==> src/rtl/turn_signal_ctrl.sv <==
// Turn-signal controller: synchronizes raw switches, divides the clock into enable
// ticks and sequences an active-low command vector for a downstream lamp FSM.
module turn_signal_ctrl #(
    parameter int TICK_DIV     = 4,
    parameter int INIT_TICKS   = 2,
    parameter int CANCEL_TICKS = 12
) (
    input  logic       clock,
    input  logic       reset,
    input  logic       hazard_sw,
    input  logic       left_sw,
    input  logic       right_sw,
    output logic       enable,
    output logic [3:0] stimulus,
    output logic [2:0] mode
);

    typedef enum logic [2:0] {
        INIT   = 3'd0,
        IDLE   = 3'd1,
        LEFT   = 3'd2,
        RIGHT  = 3'd3,
        HAZARD = 3'd4,
        CLEAR  = 3'd5
    } state_t;

    localparam logic [15:0] TICK_LAST = 16'(TICK_DIV - 1);
    localparam logic [3:0]  INIT_LAST = 4'(INIT_TICKS - 1);
    localparam logic [7:0]  TURN_LAST = 8'(CANCEL_TICKS - 1);

    state_t      state, state_nxt, after, after_nxt;
    logic [2:0]  sync1, sync2, sync3;   // {hazard, left, right}
    logic [15:0] tick_cnt;
    logic [3:0]  init_cnt;
    logic [7:0]  turn_cnt;
    logic        pend_l, pend_r;
    logic        tick, hz, rise_l, rise_r, pl, pr;

    function automatic logic [3:0] stim_of(input state_t s);
        case (s)
            IDLE:    stim_of = 4'b1111;
            LEFT:    stim_of = 4'b0111;
            RIGHT:   stim_of = 4'b1110;
            HAZARD:  stim_of = 4'b1011;
            default: stim_of = 4'b1101;
        endcase
    endfunction

    assign tick   = (tick_cnt == TICK_LAST);
    assign enable = tick;
    assign mode   = state;
    assign hz     = sync2[2];
    assign rise_l = sync2[1] & ~sync3[1];
    assign rise_r = sync2[0] & ~sync3[0];
    // An edge arriving on the tick cycle itself still counts for that decision.
    assign pl     = pend_l | rise_l;
    assign pr     = pend_r | rise_r;

    always_comb begin
        state_nxt = state;
        after_nxt = after;
        if (tick) begin
            case (state)
                INIT:   if (init_cnt == INIT_LAST) state_nxt = IDLE;
                IDLE: begin
                    if (hz)             state_nxt = HAZARD;
                    else if (pl && !pr) state_nxt = LEFT;
                    else if (pr && !pl) state_nxt = RIGHT;
                end
                LEFT: begin
                    if (hz) state_nxt = HAZARD;
                    else if (pl || turn_cnt == TURN_LAST) begin
                        state_nxt = CLEAR;
                        after_nxt = IDLE;
                    end else if (pr) begin
                        state_nxt = CLEAR;
                        after_nxt = RIGHT;
                    end
                end
                RIGHT: begin
                    if (hz) state_nxt = HAZARD;
                    else if (pr || turn_cnt == TURN_LAST) begin
                        state_nxt = CLEAR;
                        after_nxt = IDLE;
                    end else if (pl) begin
                        state_nxt = CLEAR;
                        after_nxt = LEFT;
                    end
                end
                HAZARD: if (!hz) begin
                    state_nxt = CLEAR;
                    after_nxt = IDLE;
                end
                CLEAR:   state_nxt = hz ? HAZARD : after;
                default: state_nxt = INIT;
            endcase
        end
    end

    always_ff @(posedge clock) begin
        if (reset) begin
            sync1    <= '0;
            sync2    <= '0;
            sync3    <= '0;
            tick_cnt <= '0;
            pend_l   <= 1'b0;
            pend_r   <= 1'b0;
            state    <= INIT;
            after    <= IDLE;
            stimulus <= 4'b1101;
            init_cnt <= '0;
            turn_cnt <= '0;
        end else begin
            sync1    <= {hazard_sw, left_sw, right_sw};
            sync2    <= sync1;
            sync3    <= sync2;
            tick_cnt <= tick ? 16'd0 : tick_cnt + 16'd1;
            pend_l   <= tick ? 1'b0 : pl;
            pend_r   <= tick ? 1'b0 : pr;
            if (tick) begin
                state    <= state_nxt;
                after    <= after_nxt;
                stimulus <= stim_of(state_nxt);
                if (state == INIT && init_cnt != INIT_LAST)
                    init_cnt <= init_cnt + 4'd1;
                // Turn age restarts on every entry and saturates at the cancel point.
                if (state_nxt != state)
                    turn_cnt <= '0;
                else if ((state == LEFT || state == RIGHT) && turn_cnt != TURN_LAST)
                    turn_cnt <= turn_cnt + 8'd1;
            end
        end
    end

endmodule

==> config.mk <==
export PLATFORM = ihp-sg13g2
export DESIGN_NAME = turn_signal_ctrl
export DESIGN_NICKNAME = d
export VERILOG_FILES = /design/src/rtl/turn_signal_ctrl.sv
export SDC_FILE = /design/constraint.sdc
export NUM_CORES = 1
export LEC_CHECK = 0
export ABC_AREA = 1
export BUFFER_PORTS_ARGS = -buffer_cell sg13g2_buf_4
export CAP_MARGIN = 20
export CORE_UTILIZATION = 45
export CTS_BUF_LIST = sg13g2_buf_4
export DETAILED_ROUTE_END_ITERATION = 10
export GPL_ROUTABILITY_DRIVEN = 1
export PLACE_DENSITY_LB_ADDON = 0.08
export SLEW_MARGIN = 20
export SYNTH_ARGS = -nofsm -noshare
export SYNTH_HDL_FRONTEND = slang
export SYNTH_SLANG_ARGS = --single-unit
==> constraint.sdc <==
create_clock -name clock -period 1.6 [get_ports clock]
set_input_delay 0 -clock clock [delete_from_list [all_inputs] [get_ports clock]]
set_output_delay 0 -clock clock [all_outputs]
set_load 0.03 [all_outputs]
Yosys cells after proc, flatten, opt, wreduce, memory -nomap -nowiden
Cells that the tools add are included.
Word-level totals
  word-level logic and storage cells: 81
  register bits after elaboration: 48
Cells by class
  multiplexer cells: 25
  eq/ne operators: 20
  add/subtract/negate cells: 3
  bitwise gates (word level): 6
  reduce and logical (&&, ||, !) cells: 16
Operators by type and width (count)
  $mux W3: 20
  $pmux W3 S6: 1
  $add A16 B1 Y16 const B: 1
  $eq A16 B2 Y1 const B: 1
  $mux W8: 2
  $pmux W4 S4: 1
  $eq A3 B2 Y1 const B: 4
  $eq A3 B3 Y1 const B: 3
  $pmux W3 S3: 1
  $add A8 B1 Y8 const B: 1
  $eq A8 B4 Y1 const B: 1
  $ne A8 B4 Y1 const B: 1
  $reduce_and A7 Y1: 1
  $eq A3 B1 Y1 const B: 2
  $ne A2 B2 Y1 const B: 3
  $ne A3 B3 Y1 const B: 2
  $add A4 B1 Y4 const B: 1
  $eq A4 B1 Y1 const B: 1
  $logic_and A1 B1 Y1: 4
  $ne A4 B1 Y1 const B: 1
  $reduce_and A2 Y1: 2
  $logic_not A3 Y1: 1
  $logic_or A1 B1 Y1: 3
  $ne A3 B3 Y1: 1
  other kinds (7): 11

Depth between registers and ports, before layout
Gate-level depths: netlist (run 1).
  depth after elaboration: 13
  depth in mapped cells: 19

Worst setup path before layout (run 1)
Ideal clock, no wire load.
  path kind: flip-flop to flip-flop
  start: register state[1] (netlist: mode[1])
  end: register turn_cnt[0]
  arrival: 1.390 ns
  stages on the path, launching flop included: 16
  path slack: 0.092 ns
  setup time: 0.118 ns
  path through: dfrbpq_1 -> nor2b_2 -> nand2_1 -> o21ai_1 -> nor2_1 -> nand2_1 -> nand2_1 -> nand3_1 -> nand2_1 -> nor2_2 -> nand3_1 -> buf_4 -> nand2_2 -> nand2_1 -> nand2_1 -> nor2b_1
On the way
  longest elaborated chain between the ends: 8
  elaborated cells on any way between the ends: 25
  classes of those cells: eq/ne (6); mux (14); reduce/logical (5)
RTL lines
  start: declaration: RTL line 31  | state_t state, state_nxt, after, after_nxt;
  start signal: assignment: RTL line 121  | state <= state_nxt;
  $mux W3 (on tied branches): RTL line 85, 68, 75
  $mux W3 (on tied branches): RTL line 82, 67, 72
  $mux W3 (on tied branches): RTL line 81, 66, 71
  $pmux W3 S6: RTL line 63  | case (state)
  $mux W3: RTL line 62  | if (tick) begin
  $ne A3 B3 Y1: RTL line 127  | if (state_nxt != state)
  $reduce_bool A2 Y1 (no source line)
  $reduce_and A2 Y1 (no source line)
  end signal: assignment: RTL line 130  | turn_cnt <= turn_cnt + 8'd1;
  end: declaration: RTL line 35  | logic [7:0] turn_cnt;
Parallel ways exist; a longest one is shown, timed or not.
A chain may end at the register's enable or synchronous reset.

Worst setup path after layout (run 1)
  start: register tick_cnt[11]
  end: register turn_cnt[0]
On the way
  longest elaborated chain between the ends: 5
  elaborated cells on any way between the ends: 6
  classes of those cells: eq/ne (2); mux (2); reduce/logical (2)
RTL lines
  start: declaration: RTL line 33  | logic [15:0] tick_cnt;
  start signal: assignment: RTL line 117  | tick_cnt <= tick ? 16'd0 : tick_cnt + 16'd1;
  $eq A16 B2 Y1 (*): RTL line 49  | assign tick = (tick_cnt == TICK_LAST);
  $mux W3: RTL line 62
  $ne A3 B3 Y1: RTL line 127
  $reduce_bool A2 Y1 (no source line)
  $reduce_and A2 Y1 (no source line)
Every way passes the cells marked *; elsewhere a longest branch is shown, timed or not.

==> impl_results.md, run 1 <==
- Slew @ Worst Pin: ~0.27 ns
- Reg clk slew, reported paths: 0.04 ns
- Nets: 413
- All-Layer GR Usage: 5.74%
- Critical Setup Path Class: reg -> reg
- Critical Path Sink Type: flip-flop
- Htree depth: 3
- Power Density: 406 nW/um^2
- Routed WL: 6.98 mm
- Hold Crit Class: reg -> reg
- Worst clock skew: 0.00699 ns
- Starting density of the core: 46.3%
- Hold violation total from the final report: 0
- CTS tree: built
- Diode count: 0
- Avg Inst Size Synth: 14.5 um^2
- Antenna Nets Post-Route: 0
- Metal3 usage: around a tenth
- Highest Clock Rate: just under 0.7 GHz
- Vias per cell: roughly 5.2
- Grt ovf: 0
- Chip width: about 140 um
- Max-fanout violation count: 0
- Worst-Skew Late Latency: 0.23 ns
- Final Setup Violations: 0
- Cell leakage power: between 200 and 300 nW
- Most Crowded Layer GR: Metal2
- Most common cell on crit path: nand3_1
- VDD IR max: 4.08 mV
- Hold_ws: roughly 0.26 ns
- Layout Area Growth over Synthesis: 20.2%
- Final Instance Area: 5480 um^2
- Max clock buf depth: 2
- DRT Pass-1 Iters: 4
- Via count of the first global-routing pass: 2173
- Seq cells post-synth: 47
- HPWL Detailed: 5.26 mm
- Distinct cells, synth: 29
- Metal4 Use GR: 0%
- Crit Path Max Fanout: 8
- Core ar.: 9860 um^2
- Pre-CTS setup slack: 0.0699 ns
- Slew Limit Fails: 0
- Power, Total: 2.23 mW
- Remaining DRCs: 0
- Total CTS buffers: 9
- Die ar.: approximately 18000 um^2
- 1st-iter DRT viols: 123
- GPL Wtd Cong: 0.480
- Slew Limit Headroom: between 80 and 90%
- Row cnt: 26
- Share of cells above drive strength 1: ~15%
- Detailed-route via count: 2104
- Crit path buffers/inverters: 2
- Metal2 Use GR: a little over an eighth
- Synthesis Warnings: 1
- Slowest CP cell: dfrbpq_1
- IO buf count: 12
- Max-capacitance violation count: 0
- Min setup slack post-route: 0.112 ns
- Nature of the critical path startpoint: flip-flop
- Tcrit/Tclk final: 93.0%
- CP Cell Sequence: nor2_2 > nand3_1 > nor2_2 > nand3_1 > buf_4 > a21oi_2 > nand2_2 > nand2_2 > nor2b_2 > nor2_2 > nand3_1 > buf_4 > nand3_1 > nor2b_1
- First-pass GRT wire length: approximately 12 mm
- Wire per inst: 17.2 um
- Post-Synthesis Cell Area: 4560 um^2
- I/O pin count: 13
- Status: complete, no violations
- Number of tap instances: 0
- Seq/Total Area, Yosys: roughly half
- Crit-path max cell delay: 0.21 ns
- Die Height: about 140 um
- Largest net degree at the start of global routing: 9
- Worst endpoint required time: roughly 1.7 ns
- Post-Syn Instances: 314
- Antenna violations before repair: 0
- Clock sink total: 47
- Placement Cell Area: 5160 um^2
- WP data arrival: 1.59 ns
- Root buffer cell: buf_4
- CP top delay family: simple AND/OR/NAND/NOR gates
- Min cycle time layout: 1.49 ns
-- cells in the final DEF, fill, tap and decap left out, types with 3 or more instances in the layout --
master         synthesis  routed
nor3_1                24      21
buf_1                  5      24
nand3_1               24      24
nand4_1                6       6
dlygate4sd3_1          0       4
nand2_1               51      50
xnor2_1                7       7
dfrbpq_2               0       3
nor2b_1               18      18
nor3_2                 2       5
buf_4                  2      23
tiehi                  1      47
inv_2                  3       6
nor2_2                 2       4
nor2_1                37      35
a21oi_1                8       8
inv_1                 41      39
nand2_2                9      10
o21ai_1                8       8
dfrbpq_1              47      44
-- routing by layer --
metal	up-vias	wire, um
Metal1	1186	-
Metal2	898	3600
Metal3	20	3310
Metal4	0	77
Metal5	-	0
-- area by class of cell --
cell class,count,area [um^2]
clock inverter,1,5.44
multi-input combinational,215,1990
clock buffer,9,131
timing repair buffer,44,461
sequential,47,2310
inverter,44,250
fill,569,4380
tie,47,341
-- cell families after synthesis --
group	share of synthesized area (%)
DFF	50.5
buffers and inverters	6.80
xor gates and xnor gates	2.86
other	0.159
and+or+nand+nor	35.0
AOI/OAI and AO/OA	4.69
-- path summary, 6_finish.rpt --
| path | depth (start not counted) | slack (ns) | endpoint | start |
|---|---|---|---|---|
| hold / removal | 1 | 0.26 | sync2[2] | sync1[2] |
| setup / recovery | 14 | 0.11 | turn_cnt[0] | tick_cnt[11] |
| hold reg to reg | 1 | 0.26 | sync2[2] | sync1[2] |
| setup reg to reg | 14 | 0.11 | turn_cnt[0] | tick_cnt[11] |
-- sequential cells by signal, indices dropped and copies added, names as in the netlist --
signal	cells
after	2
pend_r	1
stimulus	4
tick_cnt	16
init_cnt	4
turn_cnt	8
sync1	3
mode	3
sync3	2
pend_l	1
sync2	3
-- synthesized netlist by cell type --
master	number	area (um^2)
o21ai_1	8	72.6
xnor2_1	7	102
inv_2	3	21.8
tiehi	1	7.26
nor2_1	37	269
buf_4	2	29.0
nor3_2	2	32.7
nand2_2	9	98.0
a21oi_1	8	72.6
nor3_1	24	218
buf_1	5	36.3
nor2b_2	2	25.4
nor2_2	2	21.8
xor2_1	2	29.0
and2_1	2	18.1
nor4_1	3	32.7
and3_1	1	12.7
nand2b_1	2	18.1
nor4_2	1	21.8
a221oi_1	2	29.0
a21oi_2	2	29.0
dfrbpq_1	47	2300
nand3_1	24	218
a22oi_1	1	10.8
nand4_1	6	65.3
nor2b_1	18	163
inv_1	41	223
nand3b_1	1	12.7
nand2_1	51	370
-- power by group --
part / total, mW / internal (mW) / switching (mW)
clock: 0.461 / 0.209 / 0.252
sequential: 1.61 / 1.60 / 0.00949
combinational: 0.151 / 0.0592 / 0.0917
total: 2.23 / 1.87 / 0.353
-- stage by stage --
step           util (%)  cells  TNS, ns
2_1_floorplan         -    360        0
3_3_place_gp       52.3    386        0
3_5_place_dp       52.3    386        0
4_1_cts            54.4    400        0
5_1_grt            55.6    407  -0.0553
6_report           55.6    407        0
-- repair_timing --
action | CTS | global route
hold endpoints to repair | 6 | 0
setup endpoints to repair | 0 | 16
gates resized for setup | 0 | 18
setup buffers | 0 | 7
hold buffers | 4 | 0
(Power assumes the default switching activity.)
==> run 2: changes to the inputs <==
- CORE_MARGIN: default -> 24
==> run 2 against run 1 <==
- fmax is essentially flat
- non-clock buffer count is 8 higher
- count of clock-buffer cells in the layout did not move
- critical path depth rose by 1
- sequential power about the same
- final cell count rose by 2.0%
- sequential share of layout area decreased by 0.99 points
- die area up 20%
- utilization grew 3.6 points
- worst hold slack better by 0.0054 ns
- combinational power up 7%
- highest routed layer unchanged
==> impl_results.md, run 2 (synthesis results as in run 1) <==
- Status: complete, no violations
- Worst endpoint required time: 1.71 ns
- VDD IR max: 5.11 mV
- Worst-Skew Late Latency: 0.24 ns
- Routed WL: 7.27 mm
- Clock sink total: 47
- Multi-input logic area: 2000 um^2
- HPWL Detailed: 5.32 mm
- Crit path buffers/inverters: 3
- Power Density: about 400 nW/um^2
- Reg with most FFs: tick_cnt
- Crit-path max cell delay: 0.20 ns
- CP Cell Sequence: nand2_2 > inv_4 > nand2_2 > nor2_1 > nand3_1 > buf_4 > a21oi_2 > nand2_2 > nand2_2 > nor2b_2 > nor2_2 > nand3_1 > buf_4 > nand3_1 > nor2b_2
- Sw Share: 16.4%
- Final Setup Violations: 0
- Nature of the critical path startpoint: flip-flop
- IO buf count: 12
- Reg clk slew, reported paths: 0.05 ns
- Commonest non-fill, non-tap cell in the layout: tiehi
- Htree depth: 3
- Critical Path Sink Type: flip-flop
- Slowest CP cell: dfrbpq_2
- Logic pwr share: roughly 7.2%
- Fin util: about three fifths
- Net Switching: 0.368 mW
- Metal3 usage: 8.16%
- Max clock buf depth: 2
- Metal4 Use GR: 0%
- Worst clock skew: 0.0115 ns
- Root buffer cell: buf_4
- Tcrit/Tclk final: 93.0%
- All-Layer GR Usage: 4.69%
- Total CTS buffers: 9
- First-pass GRT wire length: between 10 and 15 mm
- Crit Path Max Fanout: 8
- Max-fanout violation count: 0
- DRT Pass-1 Iters: 4
- Power, Total: roughly 2.2 mW
- Slew @ Worst Pin: 0.342 ns
- Int Pwr: 1.88 mW
- Antenna violations before repair: 0
- Via count of the first global-routing pass: roughly 2100
- Highest Clock Rate: 0.672 GHz
- Vias per cell: 5.11
- Grt ovf: 0
- Core ar.: 9480 um^2
- Max-capacitance violation count: 0
- Critical Setup Path Class: reg -> reg
- Slew Limit Fails: 0
- Largest registers: tick_cnt: 16 flops, turn_cnt: 8 flops
- Layout Area Growth over Synthesis: 23.1%
- Filler Cells Inserted: 532
- Die ar.: 22100 um^2
- Most Crowded Layer GR: Metal2
- Cell leakage power: 267 nW
- Wire per inst: 17.5 um
- Number of tap instances: 0
- Metal2 Use GR: 10.9%
- 1st-iter DRT viols: roughly 100
- Chip width: 149 um
- FF+latch area: ~2300 um^2
- Max FFs per register: 16
- Antenna Nets Post-Route: 0
- Die Height: 149 um
- Most common cell on crit path: nand2_2
- Hold Crit Class: reg -> reg
- Nets: 421
- Row cnt: 25
- CP top delay family: simple AND/OR/NAND/NOR gates
- Commonest cells after routing, fill and taps aside: tiehi, nand2_1, dfrbpq_1
- Share of cells above drive strength 1: 18.6%
- Largest net degree at the start of global routing: 9
- CTS tree: built
- Starting density of the core: 48.1%
- Min cycle time layout: 1.49 ns
- I/O pin count: 13
- Remaining DRCs: 0
- GPL Wtd Cong: around 0.48
- Hold violation total from the final report: 0
- Reg power frac: a little under three quarters
- WP data arrival: 1.60 ns
- Slew Limit Headroom: between 80% and 90%
- Detailed-route via count: 2121
- Clock share of power: 21.0%
- Diode count: 0
## run 2: cell count changes in the layout (fill, tap and decap cells not counted), sizes merged
cell and delta:
buf +8
## run 2: power groups by stage
stage | registers (mW) | clock network [mW] | logic (mW)
floorplan | 1.64 | 0 | 0.0951
global placement | 1.63 | 0 | 0.139
detailed placement | 1.63 | 0 | 0.140
CTS | 1.61 | 0.490 | 0.148
global route | 1.61 | 0.538 | 0.180
finish | 1.61 | 0.472 | 0.161
## run 2: timing repair
item,CTS,global route
setup endpoints to repair,8,20
gates resized for setup,0,31
cloned,0,0
pin swaps,0,10
setup buffers,2,13
endpoints found under the hold margin,5,0
hold buffers,4,0
## run 2: layout make-up
type,count,area share (%)
sequential,47,41.1
timing repair buffer,52,10.1
tie,47,6.07
clock buffer,9,2.33
clock inverter,1,0.0969
multi-input combinational,215,35.7
inverter,44,4.62
## run 2: worst reg2reg max path: stages (launching register included)
cell and delay [ns]:
dfrbpq_2 0.20, nand2_2 0.09, inv_4 0.05, nand2_2 0.06
nor2_1 0.07, nand3_1 0.10, buf_4 0.10, a21oi_2 0.07
nand2_2 0.07, nand2_2 0.04, nor2b_2 0.03, nor2_2 0.07
nand3_1 0.12, buf_4 0.13, nand3_1 0.04, nor2b_2 0.11
## run 2: metrics by stage
stage	cell area [um^2]	hold WS [ns]	TNS, ns	instances	setup WS, ns
6_report	5620	0.265	0	415	0.112
5_1_grt	5620	0.271	-0.0414	415	-0.0267
4_1_cts	5390	0.266	0	403	0.00470
3_5_place_dp	5180	0.156	-0.0605	387	-0.0229
3_3_place_gp	5180	0.154	0	387	0.0107
2_1_floorplan	4900	0.0901	0	360	0.0920
## run 2: path summary, 6_finish.rpt
| kind | from | endpoint | slack (ns) | cells after the start |
|---|---|---|---|---|
| setup / recovery | tick_cnt[0] | turn_cnt[2] | 0.11 | 15 |
| hold / removal | sync1[0] | sync2[0] | 0.27 | 1 |
| setup reg to reg | tick_cnt[0] | turn_cnt[2] | 0.11 | 15 |
| hold reg to reg | sync1[0] | sync2[0] | 0.27 | 1 |
## run 2: routing by layer
metal,wire length [um],vias to the layer above
Metal1,-,1196
Metal2,3850,901
Metal5,0,-
Metal3,3350,24
Metal4,74,0
==> run 3: changes to the inputs <==
- CTS_BUF_LIST: sg13g2_buf_4 -> sg13g2_buf_16
- clock period: 1.6 -> 1.4 ns (I/O delays scaled with it)
==> run 3 against run 2 <==
- the run now ends with setup timing unresolved
- fmax grew 1.5%
- register-to-register slack lost 0.18 ns
- critical path depth shrank 2
- worst setup slack lost 0.18 ns
- largest cell class unchanged
==> impl_results.md, run 3 (synthesis results as in run 1) <==
- Die Height: 149 um
- Critical Path Sink Type: flip-flop
- Wire per inst: 16.8 um
- Slew Limit Fails: 0
- Share of cells above drive strength 1: about 20%
- Hold violation total from the final report: 0
- Critical Setup Path Class: reg -> reg
- R2r setup slk: -0.07 ns
- Max-fanout violation count: 0
- VDD IR max: 14.0 mV
- Hold_ws: 0.256 ns
- All-Layer GR Usage: 5.08%
- CP top delay family: simple AND/OR/NAND/NOR gates
- Layout Area Growth over Synthesis: 37.5%
- Chip width: 149 um
- First-pass GRT wire length: ~13 mm
- Max FFs per register: 16
- Crit Path Max Fanout: 8
- Power, Total: 3.41 mW
- Row cnt: 25
- Antenna violations before repair: 0
- Largest registers: tick_cnt: 16 flops, turn_cnt: 8 flops
- Total CTS buffers: 9
- Slew Limit Headroom: 89.4%
- Number of tap instances: 0
- Antenna Nets Post-Route: 0
- Htree depth: 3
- Vias per cell: 4.96
- HPWL Detailed: roughly 5.7 mm
- Metal2 wire length: around 4.2 mm
- IO buf count: 12
- Worst endpoint required time: 1.44 ns
- Nets: approximately 460
- Via count of the first global-routing pass: 2317
- Remaining DRCs: 0
- Detailed-route via count: between 2000 and 2500
- Routed WL: slightly below 8 mm
- Crit-path max cell delay: 0.19 ns
- Status: finished, violations left
- CP Cell Sequence: inv_4 > buf_1 > nand4_1 > nor4_2 > buf_2 > nand4_1 > nand2_1 > nor2_2 > nand3_1 > nand2_2 > nand2_1 > nand2_1 > nor2b_1
- Crit path buffers/inverters: 3
- I/O pin count: 13
- Slowest CP cell: dfrbpq_2
- Grt ovf: 0
- 1st-iter DRT viols: about 140
- Tcrit/Tclk final: 105%
- Power Density: 544 nW/um^2
- Clock sink total: 47
- Slew @ Worst Pin: 0.266 ns
- R2R Path Start: tick_cnt[14]
- Routed wl Metal3: around 3.4 mm
- Failing checks: setup timing
- Starting density of the core: 48.1%
- Core ar.: 9480 um^2
- Setup crit end: turn_cnt[1]
- Max-capacitance violation count: 0
- CTS tree: built
- WP data arrival: 1.51 ns
- Worst R2R Path Depth: 13
- Highest Clock Rate: 0.682 GHz
- Worst-Skew Late Latency: 0.16 ns
- Most common cell on crit path: nand2_1
- GPL Wtd Cong: 0.466
- Reg with most FFs: tick_cnt
- Nature of the critical path startpoint: flip-flop
- Worst path depth: 13
- CP Launch Point: tick_cnt[14]
- RSZ-0062 raised after global routing: yes
- Root buffer cell: buf_16
- Hold Crit Class: reg -> reg
- Final Setup Violations: 11
- Commonest cells after routing, fill and taps aside: buf_1, tiehi, nand2_1
- Diode count: 0
- Die ar.: 22100 um^2
- Min cycle time layout: around 1.5 ns
- Fin util: roughly 66%
- Metal4 wire length: 161 um
- Final Instance Area: 6270 um^2
- Placement Cell Area: 5520 um^2
- Max clock buf depth: 2
- Reg clk slew, reported paths: 0.02 ns
- Largest net degree at the start of global routing: 9
- Reg2reg end: turn_cnt[1]
- Commonest non-fill, non-tap cell in the layout: buf_1
- Min setup slack post-route: -0.0666 ns
- Cell leakage power: 240 nW
- Worst clock skew: roughly 0.0036 ns
- DRT Pass-1 Iters: 4
==> run 3: changes by cell type in the layout (fill, tap and decap cells not counted), moves of 3 or more <==
| cell | delta |
|---|---|
| buf_1 | +41 |
| buf_16 | +9 |
| buf_2 | +3 |
| buf_4 | -10 |
| dfrbpq_1 | -5 |
| dfrbpq_2 | +5 |
| inv_1 | +4 |
| nand2_1 | -3 |
| nand2_2 | +3 |
| nor3_1 | -7 |
| nor3_2 | +7 |
==> run 3: timing repair <==
item / in CTS / in global routing
endpoints found under the setup margin: 12 / 24
endpoints found under the hold margin: 6 / 0
hold buffers: 4 / 0
gates resized for setup: 11 / 29
setup buffers: 6 / 6
pin swaps: 6 / 9
==> run 3: how the worst min path moves through the flow <==
stage                         start        to  slack [ns]  depth (start not counted)
after floorplan            right_sw  sync1[0]        0.09                          1
after global placement    hazard_sw  sync1[2]        0.15                          2
after detailed placement  hazard_sw  sync1[2]        0.16                          2
after CTS                  sync1[2]  sync2[2]        0.26                          1
after global routing       sync1[2]  sync2[2]        0.26                          1
final                      sync1[1]  sync2[1]        0.26                          1
==> run 3: report_power, final <==
group | internal, mW | switching [mW] | total, mW
clock network | 0.948 | 0.418 | 1.37
logic | 0.0775 | 0.114 | 0.192
registers | 1.85 | 0.0108 | 1.86
total | 2.87 | 0.543 | 3.41
==> run 3: per-layer routing <==
layer	vias to the layer above	global-route usage, %
Metal5	-	0
Metal1	1296	-
Metal2	959	12.1
Metal4	2	0
Metal3	35	8.57
==> run 3: area by class of cell <==
| type | count | area [um^2] |
|---|---|---|
| clock buffers | 9 | 408 |
| clock inverters | 7 | 38.1 |
| fillers | 470 | 3210 |
| inverters | 44 | 270 |
| multi-input cells | 215 | 2070 |
| flip-flops and latches | 47 | 2320 |
| tie cells | 47 | 341 |
| repair buffers | 93 | 829 |
==> run 3: through the flow <==
step	instances	setup WS, ns	TNS (ns)
floorplan	360	-0.00822	-0.0321
global placement	431	-0.0356	-0.218
detailed placement	431	-0.0878	-0.615
CTS	457	-0.0569	-0.335
global route	462	-0.196	-2.57
finish	462	-0.0666	-0.574
